[src/rtl/multicycle_main_fsm.sv]
// Main control FSM for the multicycle RV32I core.
// Sequences fetch/decode/execute/memory/writeback for lw, sw, R-type,
// I-type ALU, beq and jal, and drives every datapath enable and mux select
// except alu_control. Memory accesses stall on mem_ready.
module multicycle_main_fsm #(
    parameter int OP_W = 7,
    parameter int ST_W = 4
) (
    input  logic            clk,
    input  logic            reset,
    input  logic [OP_W-1:0] op,
    input  logic            zero,
    input  logic            mem_ready,
    output logic            pc_write,
    output logic            adr_src,
    output logic            mem_write,
    output logic            ir_write,
    output logic [1:0]      result_src,
    output logic [1:0]      alu_src_a,
    output logic [1:0]      alu_src_b,
    output logic            reg_write,
    output logic [1:0]      alu_op,
    output logic            illegal_instr,
    output logic [ST_W-1:0] state
);

    typedef enum logic [ST_W-1:0] {
        S_FETCH    = ST_W'(0),
        S_DECODE   = ST_W'(1),
        S_MEMADR   = ST_W'(2),
        S_MEMREAD  = ST_W'(3),
        S_MEMWB    = ST_W'(4),
        S_MEMWRITE = ST_W'(5),
        S_EXECUTER = ST_W'(6),
        S_EXECUTEI = ST_W'(7),
        S_ALUWB    = ST_W'(8),
        S_BEQ      = ST_W'(9),
        S_JAL      = ST_W'(10)
    } state_t;

    localparam logic [OP_W-1:0] OP_LW    = OP_W'(7'b0000011);
    localparam logic [OP_W-1:0] OP_SW    = OP_W'(7'b0100011);
    localparam logic [OP_W-1:0] OP_RTYPE = OP_W'(7'b0110011);
    localparam logic [OP_W-1:0] OP_ITYPE = OP_W'(7'b0010011);
    localparam logic [OP_W-1:0] OP_BEQ   = OP_W'(7'b1100011);
    localparam logic [OP_W-1:0] OP_JAL   = OP_W'(7'b1101111);

    state_t state_q;
    state_t state_d;

    // Raw (pre-reset-gating) enables produced by the state decode.
    logic pc_update;
    logic branch;
    logic mem_write_c;
    logic ir_write_c;
    logic reg_write_c;
    logic illegal_c;

    // State register: reset restarts the core at FETCH immediately.
    always_ff @(posedge clk or posedge reset) begin
        if (reset) begin
            state_q <= S_FETCH;
        end else begin
            state_q <= state_d;
        end
    end

    // Next-state and Moore output decode; ir_write/pc_update in FETCH and
    // illegal_instr in DECODE are the only input-dependent terms.
    always_comb begin
        state_d     = state_q;
        pc_update   = 1'b0;
        branch      = 1'b0;
        adr_src     = 1'b0;
        mem_write_c = 1'b0;
        ir_write_c  = 1'b0;
        result_src  = 2'b00;
        alu_src_a   = 2'b00;
        alu_src_b   = 2'b00;
        reg_write_c = 1'b0;
        alu_op      = 2'b00;
        illegal_c   = 1'b0;
        case (state_q)
            S_FETCH: begin
                alu_src_b  = 2'b10;
                result_src = 2'b10;
                ir_write_c = mem_ready;
                pc_update  = mem_ready;
                if (mem_ready) state_d = S_DECODE;
            end
            S_DECODE: begin
                // OldPC + imm lands in ALUOut as the branch target
                alu_src_a = 2'b01;
                alu_src_b = 2'b01;
                case (op)
                    OP_LW, OP_SW: state_d = S_MEMADR;
                    OP_RTYPE:     state_d = S_EXECUTER;
                    OP_ITYPE:     state_d = S_EXECUTEI;
                    OP_BEQ:       state_d = S_BEQ;
                    OP_JAL:       state_d = S_JAL;
                    default: begin
                        state_d   = S_FETCH;
                        illegal_c = 1'b1;
                    end
                endcase
            end
            S_MEMADR: begin
                alu_src_a = 2'b10;
                alu_src_b = 2'b01;
                state_d   = (op == OP_LW) ? S_MEMREAD : S_MEMWRITE;
            end
            S_MEMREAD: begin
                adr_src = 1'b1;
                if (mem_ready) state_d = S_MEMWB;
            end
            S_MEMWB: begin
                result_src  = 2'b01;
                reg_write_c = 1'b1;
                state_d     = S_FETCH;
            end
            S_MEMWRITE: begin
                adr_src     = 1'b1;
                mem_write_c = 1'b1;
                if (mem_ready) state_d = S_FETCH;
            end
            S_EXECUTER: begin
                alu_src_a = 2'b10;
                alu_op    = 2'b10;
                state_d   = S_ALUWB;
            end
            S_EXECUTEI: begin
                alu_src_a = 2'b10;
                alu_src_b = 2'b01;
                alu_op    = 2'b10;
                state_d   = S_ALUWB;
            end
            S_ALUWB: begin
                reg_write_c = 1'b1;
                state_d     = S_FETCH;
            end
            S_BEQ: begin
                alu_src_a = 2'b10;
                alu_op    = 2'b01;
                branch    = 1'b1;
                state_d   = S_FETCH;
            end
            S_JAL: begin
                alu_src_a = 2'b01;
                alu_src_b = 2'b10;
                pc_update = 1'b1;
                state_d   = S_ALUWB;
            end
            default: begin
                state_d = S_FETCH;
            end
        endcase
    end

    // Enables are forced low while reset is held so an in-flight write
    // strobe drops in the same cycle reset arrives.
    assign pc_write      = ~reset & (pc_update | (branch & zero));
    assign mem_write     = ~reset & mem_write_c;
    assign ir_write      = ~reset & ir_write_c;
    assign reg_write     = ~reset & reg_write_c;
    assign illegal_instr = ~reset & illegal_c;
    assign state         = state_q;

endmodule

[config.mk]
export PLATFORM = ihp-sg13g2
export DESIGN_NAME = multicycle_main_fsm
export DESIGN_NICKNAME = d
export VERILOG_FILES = /design/src/rtl/multicycle_main_fsm.sv
export SDC_FILE = /design/constraint.sdc
export NUM_CORES = 1
export LEC_CHECK = 0
export BUFFER_PORTS_ARGS = -buffer_cell sg13g2_buf_2
export CAP_MARGIN = 15
export CELL_PAD_IN_SITES_DETAIL_PLACEMENT = 1
export CELL_PAD_IN_SITES_GLOBAL_PLACEMENT = 1
export CORE_AREA = 20 20 83 86
export CTS_CLUSTER_SIZE = 8
export DETAILED_ROUTE_END_ITERATION = 10
export DIE_AREA = 0 0 103 106
export GPL_TIMING_DRIVEN = 1
export PLACE_DENSITY = 0.7
export SYNTH_ARGS = -nofsm -noshare
export SYNTH_HDL_FRONTEND = slang
export SYNTH_SLANG_ARGS = --single-unit
[constraint.sdc]
create_clock -name clk -period 0.89 [get_ports clk]
set_input_delay 0.0445 -clock clk [delete_from_list [all_inputs] [get_ports clk]]
set_output_delay 0.0445 -clock clk [all_outputs]
set_load 0.005 [all_outputs]
==> metrics.yaml, run 1 <==
route:
  drtIter0Drc: 42
  via_count: 726
  drt-total-wl_mm: 3.31
  wire_per_inst_um: 24.9
  drtPass1Iterations: 4
  drc_errors: 0
  avgViaCountPerCell: 5.46
  ant_nets: 0
synthesis:
  syn_avg_cell_area_um2: 12.0
  post-synth-top-area-cell: "dfrbpq_1"
  yosysWarnings: 1
  synth_cell_types: 28
  yosysMostFrequentCell: "nor2_1"
  synth-main-ff-cell: "dfrbpq_1"
  yosys.area.top_type_share_pct: 18.9
  syn_nets: 97
  syn_area_mm2: 0.00104
  ys_ff_latch: 4
  synth_commonest_cells: "nor2_1, a21oi_1, inv_1"
  yosys-top-cells-area: "dfrbpq_1, a21oi_1, nor2_1, nor3_1, buf_8"
  syn_inst: 86
  synth_seq_area_share_pct: 18.9
die:
  dieHeight_um: 106
  core_region_area_mm2: 0.00377
  fp-row-count: 16
  die-area_mm2: 0.0109
  ios: 29
  start_util_pct: 27.5
  taps: 0
  die_w_um: 103
global_routing:
  grt_antenna_before_repair: 0
  grt-ovfl-total: 0
  grt_pass1_wl_mm: 4.95
  grt_use_total_pct: 4.00
  grt_pass1_vias: 771
  grt_start_max_net_pins: 9
sta:
  slew_headroom_pct: 90.1
  setup_viol: 2
  period_share_pct: 106
  tightest_slew_ns: 0.249
  rsz0062_at_grt: "true"
  slew_viol_final: 0
  finalHoldViolCount: 0
  setup_ws_ns: -0.0527
  drv_fanout: 0
  fmaxAchievable_mhz: 1060
  skew_ns: 0.00439
  fin_crit_ns: 0.943
critical_path:
  cp-start-kind: "flip-flop"
  crit_fanout: 5
  crit_family: "simple AND/OR/NAND/NOR gates"
  critPathBufInv: 1
  cp_slowest_cell: "dfrbpq_2"
  required_ns: 0.85
  path_cells: "nor2b_2 -> nand3_1 -> o21ai_1 -> and2_1 -> buf_2"
  critical_path_class: "reg -> out"
  slowest_delay_ns: 0.22
  end_kind: "output port"
  crit_arrival_ns: 0.90
clock_tree:
  cts_sinks: 4
  insertion_delay_ns: 0.14
  cts_root_buffer: "buf_2"
  cts_inserted_buffers: 3
  cts_buffer_depth: 2
  clk_pin_slew_ns: 0.03
  ctsHtreeMaxLevel: 1
  cts_tree: "built"
cells_and_area:
  final_area_mm2: 0.00152
  seq_area_um2: 203
  fillers: 303
  multi_input_area_um2: 760
  drive_gt1_share_pct: 44.4
  layout.cells.non_filler: 133
  nNetsFinal: 146
  largest_reg_flops: 4
  area_growth_pct: 46.2
  antennaDiodeCount: 0
flow_run:
  drv_cap: 0
power:
  seqPwrFrac_pct: 45.7
  p_total_uw: 572
  powerDensity_mw_per_mm2: 377
  p_switching_uw: 150
  ir_worst_vdd_uv: 2300
  p_leak_nw: 136
  internal_power_uw: 422
  sw_frac_of_total_pct: 26.2
  p_comb_share_pct: 34.3
  clockPowerShare_pct: 20.0
placement:
  routabilityCongestion: 0.527
  io_buffers: 28
  dpl.hpwl_mm: 2.50
  placedCellCount: 119
  place_area_mm2: 0.00128
status:
  failed_checks: "negative setup slack"
  status: "complete, but fails checks"
min_path:
  hold_class: "in -> reg"
## logic make-up (layout without fill, tap and decap cells)
kind of cell              count (synthesis)  in the layout  synth area share [%]
AOI/OAI and AO/OA                        16             16                  15.1
DFF                                       4              4                  18.9
buffers and inverters                    12             59                  11.9
xor gates and xnor gates                  3              3                  4.20
muxes                                     2              2                  3.50
and+or+nand+nor                          49             49                  46.4
## final cells by class
cell class / count / area share [%]
clock buffer: 3 / 1.80
timing repair buffer: 49 / 32.0
sequential: 4 / 13.4
inverter: 7 / 2.63
multi-input combinational: 70 / 50.2
## placed cells by master, fill, tap and decap left out, types with 5 or more instances in the layout
cell type and n:
nor2_1 5, inv_1 6, nor3_1 5, buf_2 34, o21ai_1 5, and2_1 5
nand2b_1 5, a21oi_1 6, buf_1 13
## stage by stage
step                setup WS [ns]  setup TNS (ns)  util, %  hold WS [ns]
finish                    -0.0527         -0.0543     40.1         0.145
global route               -0.121          -0.394     40.1         0.149
CTS                      -0.00483        -0.00483     38.6         0.148
detailed placement         0.0301               0     33.9         0.284
global placement           0.0486               0     33.9         0.270
floorplan                   0.117               0        -         0.119
## power by group through the flow
stage          logic (mW)  clock network, mW  registers, mW
2_1_floorplan      0.0928                  0          0.259
3_3_place_gp        0.159                  0          0.261
3_5_place_dp        0.162                  0          0.261
4_1_cts             0.188              0.114          0.261
5_1_grt             0.215              0.123          0.262
6_report            0.196              0.115          0.261
## worst register-to-register path, delay by kind of cell, from the launching register on
| kind | cells | stage delay [ns] |
|---|---|---|
| simple gates | 3 | 0.30 |
| flops | 1 | 0.22 |
| compound gates | 1 | 0.13 |
| buf+inv | 1 | 0.09 |
## final timing paths
path,startpoint,end,slack [ns],cells after the start
max,state[0],pc_write,-0.05,5
min,op[4],state[2],0.15,3
max reg2reg,state[0],state[2],0.03,5
min reg2reg,state[3],state[0],0.39,2
max in group asynchronous,reset,state[1],0.54,3
min in group asynchronous,reset,state[0],0.33,3
## per-layer routing
metal   track usage (%)  vias up  routed length [um]
Metal5                0        -                   0
Metal4                0        0                   0
Metal3             6.02        0                1350
Metal2             10.7      339                1970
Metal1                -      387                   -
## repair_timing
item,4_1_cts,5_1_grt
hold buffers,0,0
setup buffers,9,3
setup endpoints to repair,10,10
gates cloned,0,0
pin swaps,2,10
gates resized for setup,17,9
(Power assumes the default switching activity.)
==> run 2: changes to the inputs <==
--- a/config.mk
+++ b/config.mk
@@ -13,7 +13,7 @@
 export CTS_CLUSTER_SIZE = 8
 export DETAILED_ROUTE_END_ITERATION = 10
 export DIE_AREA = 0 0 103 106
-export GPL_TIMING_DRIVEN = 1
+export GPL_TIMING_DRIVEN = 0
 export PLACE_DENSITY = 0.7
 export SYNTH_ARGS = -nofsm -noshare
 export SYNTH_HDL_FRONTEND = slang
==> constraint.sdc (replaced) <==
create_clock -name clk -period 0.89 [get_ports clk]
set_input_delay 0.0445 -clock clk [delete_from_list [all_inputs] [get_ports clk]]
set_output_delay 0.0445 -clock clk [all_outputs]
set_load 0.1 [all_outputs]
==> metrics.yaml, run 2 (synthesized netlist as in run 1, its figures left out) <==
critical_path:
  crit_arrival_ns: 0.97
  crit_fanout: 5
  cp-start-kind: "flip-flop"
  end_kind: "output port"
  required_ns: 0.85
  critical_path_class: "reg -> out"
power:
  p_leak_nw: 116
  ir_worst_vdd_uv: 1840
  powerDensity_mw_per_mm2: 401
global_routing:
  grt_antenna_before_repair: 0
  grt_pass1_wl_mm: 5.57
  grt-ovfl-total: 0
  grt_start_max_net_pins: 9
  grt_use_total_pct: 4.80
  grt_pass1_vias: 828
clock_tree:
  cts_tree: "built"
  cts_sinks: 4
  clk_pin_slew_ns: 0.03
  ctsHtreeMaxLevel: 1
  cts_root_buffer: "buf_2"
  cts_buffer_depth: 2
  insertion_delay_ns: 0.14
  cts_inserted_buffers: 3
  postCtsHoldBufs: 0
cells_and_area:
  antennaDiodeCount: 0
  final_area_mm2: 0.00209
  final_cell_mix: "buf_2, buf_8, buf_1"
  largest_reg_flops: 4
  nNetsFinal: 155
  drive_gt1_share_pct: 57.7
  final_util_pct: 55.4
  area_growth_pct: 102
  layout.cells.non_filler: 142
  final_common_cell: "buf_2"
placement:
  placedCellCount: 118
  io_buffers: 28
  dpl.hpwl_mm: 2.65
  place_area_mm2: 0.00142
  routabilityCongestion: 0.530
route:
  drtPass1Iterations: 4
  via_count: 798
  drt-total-wl_mm: 4.24
  drtIter0Drc: 72
  wire_per_inst_um: 29.9
  ant_nets: 0
  avgViaCountPerCell: 5.62
  drc_errors: 0
die:
  ios: 29
  die_w_um: 103
  start_util_pct: 27.5
  die-area_mm2: 0.0109
  taps: 0
  fp-row-count: 16
  core_region_area_mm2: 0.00377
  dieHeight_um: 106
sta:
  rsz0062_at_grt: "true"
  fmaxAchievable_mhz: 987
  finalHoldViolCount: 0
  setup_viol: 15
  slew_viol_final: 0
  skew_ns: 0.00132
  period_share_pct: 114
  tightest_slew_ns: 0.233
  drv_fanout: 0
  setup_ws_ns: -0.123
  fin_crit_ns: 1.01
  slew_headroom_pct: 90.7
status:
  failed_checks: "negative setup slack"
  status: "complete, but fails checks"
flow_run:
  drv_cap: 0
min_path:
  hold_class: "in -> reg"
run 2: stage by stage:
stage / hold slack (ns) / total power [mW] / setup TNS, ns / setup WS [ns]
floorplan: 0.171 / 0.517 / -4.10 / -0.725
global placement: 0.290 / 0.588 / -0.135 / -0.0683
detailed placement: 0.294 / 0.597 / -1.99 / -0.268
CTS: 0.150 / 0.807 / -0.368 / -0.0914
global route: 0.194 / 0.872 / -1.87 / -0.193
finish: 0.177 / 0.838 / -0.903 / -0.123
run 2: worst paths after layout:
path / depth (start not counted) / endpoint / slack, ns / startpoint
min in group asynchronous: 2 / state[3] / 0.27 / reset
max in group asynchronous: 2 / state[1] / 0.60 / reset
min: 3 / state[2] / 0.18 / op[4]
min reg2reg: 4 / state[1] / 0.52 / state[3]
max: 5 / alu_src_b[0] / -0.12 / state[2]
max reg2reg: 6 / state[1] / -0.05 / state[1]
run 2: final cells by class:
type / count / area (um2)
Buffer: 4 / 85.3
Fill cell: 266 / 1680
Sequential cell: 4 / 203
Multi-Input combinational cell: 70 / 815
Clock buffer: 3 / 27.2
Timing Repair Buffer: 54 / 914
Inverter: 7 / 47.2
run 2: worst max-delay path, cell delays in order (launching register included):
cell and delay, ns:
dfrbpq_2 0.21, buf_2 0.13, xnor2_1 0.16, a21oi_1 0.13
nor2_2 0.09, buf_8 0.12
run 2: metal layers:
metal | GRT usage [%] | wire, um
Metal2 | 13.8 | 2640
Metal4 | 0 | 46
Metal3 | 6.52 | 1550
Metal5 | 0 | 0
run 2: what timing repair did:
item	in CTS	in global routing
endpoints found under the hold margin	0	0
pin swaps	12	9
resized for setup	46	12
setup buffers	15	7
endpoints found under the setup margin	18	18
run 2: report_power, final:
| part | switching, mW | internal, mW |
|---|---|---|
| sequential | 0.00572 | 0.254 |
| clock | 0.0504 | 0.0658 |
| combinational | 0.270 | 0.192 |
==> run 3: changes to the inputs <==
--- a/config.mk
+++ b/config.mk
@@ -14,7 +14,9 @@
 export DETAILED_ROUTE_END_ITERATION = 10
 export DIE_AREA = 0 0 103 106
 export GPL_TIMING_DRIVEN = 0
-export PLACE_DENSITY = 0.7
+export PLACE_DENSITY_LB_ADDON = 0.25
+export REMOVE_ABC_BUFFERS = 1
 export SYNTH_ARGS = -nofsm -noshare
 export SYNTH_HDL_FRONTEND = slang
 export SYNTH_SLANG_ARGS = --single-unit
+export TNS_END_PERCENT = 10
==> metrics.yaml, run 3 (synthesized netlist as in run 1, its figures left out) <==
status:
  status: "complete, but fails checks"
  failed_checks: "negative setup slack"
cells_and_area:
  drive_gt1_share_pct: 50.0
  multi_input_area_um2: 782
  antennaDiodeCount: 0
  fillers: 281
  final_util_pct: 45.2
  seq_area_um2: 203
  largest_reg_flops: 4
  area_growth_pct: 64.8
  nNetsFinal: 141
  final_common_cell: "buf_2"
  final_cell_mix: "buf_2, buf_8, buf_1"
route:
  drc_errors: 0
  wl_metal4_um: 22
  drtIter0Drc: 48
  drt-total-wl_mm: 3.13
  drt-metal2-wl_mm: 1.92
  metal3_length_mm: 1.19
  drtPass1Iterations: 3
  ant_nets: 0
  avgViaCountPerCell: 5.34
  wire_per_inst_um: 24.5
  via_count: 683
die:
  die_w_um: 103
  fp-row-count: 16
  die-area_mm2: 0.0109
  core_region_area_mm2: 0.00377
  ios: 29
  dieHeight_um: 106
  start_util_pct: 27.5
  taps: 0
clock_tree:
  cts_buffer_depth: 2
  cts_root_buffer: "buf_2"
  cts_tree: "built"
  clk_pin_slew_ns: 0.03
  ctsHtreeMaxLevel: 1
  cts_sinks: 4
  insertion_delay_ns: 0.14
  cts_inserted_buffers: 3
sta:
  period_share_pct: 110
  slew_viol_final: 0
  drv_fanout: 0
  fin_crit_ns: 0.981
  slew_headroom_pct: 89.8
  setup_ws_ns: -0.0913
  tns_ns: -0.551
  skew_ns: 0.000651
  tightest_slew_ns: 0.257
  fmaxAchievable_mhz: 1020
  finalHoldViolCount: 0
  rsz0062_at_grt: "true"
  setup_viol: 14
critical_path:
  critical_path_class: "reg -> out"
  crit_fanout: 8
  slowest_delay_ns: 0.22
  required_ns: 0.85
  cp_slowest_cell: "dfrbpq_2"
  crit_family: "simple AND/OR/NAND/NOR gates"
  cp-start-kind: "flip-flop"
  path_cells: "or2_2 -> nor3_2 -> and3_1 -> buf_8"
  critPathBufInv: 1
  crit_arrival_ns: 0.94
  end_kind: "output port"
power:
  seqPwrFrac_pct: 33.4
  p_total_uw: 774
  clockPowerShare_pct: 14.4
  internal_power_uw: 477
  p_leak_nw: 133
  ir_worst_vdd_uv: 2260
  p_comb_share_pct: 52.2
  sw_frac_of_total_pct: 38.3
  powerDensity_mw_per_mm2: 453
  p_switching_uw: 297
placement:
  io_buffers: 28
  dpl.hpwl_mm: 2.44
  routabilityCongestion: 0.490
min_path:
  hold_class: "in -> reg"
global_routing:
  grt_pass1_wl_mm: 4.64
  grt_pass1_vias: 733
  grt-ovfl-total: 0
  grt_use_total_pct: 3.83
  grt_start_max_net_pins: 9
  grt_antenna_before_repair: 0
flow_run:
  drv_cap: 0
run 3: layout make-up:
cell class	instances	share of cell area, %
flip-flops and latches	4	11.9
inverters	7	2.44
repair buffers	44	38.3
clock buffers	3	1.59
multi-input cells	70	45.8
run 3: repair_timing:
action                                  CTS  global route
cloned                                    0             0
pin swaps                                 1             7
setup buffers                             7             2
resized for setup                        49            13
hold buffers                              0             0
endpoints found under the setup margin   18            18
run 3: power groups by stage:
stage | logic, mW | clock network, mW | registers [mW]
finish | 0.404 | 0.111 | 0.259
global route | 0.426 | 0.128 | 0.259
CTS | 0.390 | 0.112 | 0.258
detailed placement | 0.309 | 0 | 0.256
global placement | 0.282 | 0 | 0.271
floorplan | 0.196 | 0 | 0.289
run 3: tightest hold or removal path, stage by stage:
cell	delay, ns
buf_2	0.08
nand3_1	0.04
nand3_1	0.09
run 3: worst paths after layout:
check	start	to	slack (ns)	cells after the start
worst max register to register	state[1]	state[1]	-0.02	6
worst min-delay path	op[4]	state[2]	0.16	3
max in group asynchronous	reset	state[1]	0.62	2
worst min register to register	state[2]	state[1]	0.41	2
min in group asynchronous	reset	state[3]	0.25	2
worst max-delay path	state[3]	ir_write	-0.09	4
run 3: routing by layer:
layer   vias up  share of wire, %  GRT usage [%]
Metal5        -                 0              0
Metal4        0              0.70              0
Metal3        5                38           5.37
Metal2      297                61           10.8
Metal1      381                 -              -
run 3: metrics by stage:
stage	setup slack (ns)	hold WS (ns)	cell area, um2	cells
CTS	-0.133	0.164	1620	126
finish	-0.0913	0.162	1710	128
global placement	-0.280	0.297	1200	109
detailed placement	-0.316	0.308	1270	118
floorplan	-1.42	0.171	951	81
global route	-0.163	0.158	1710	128
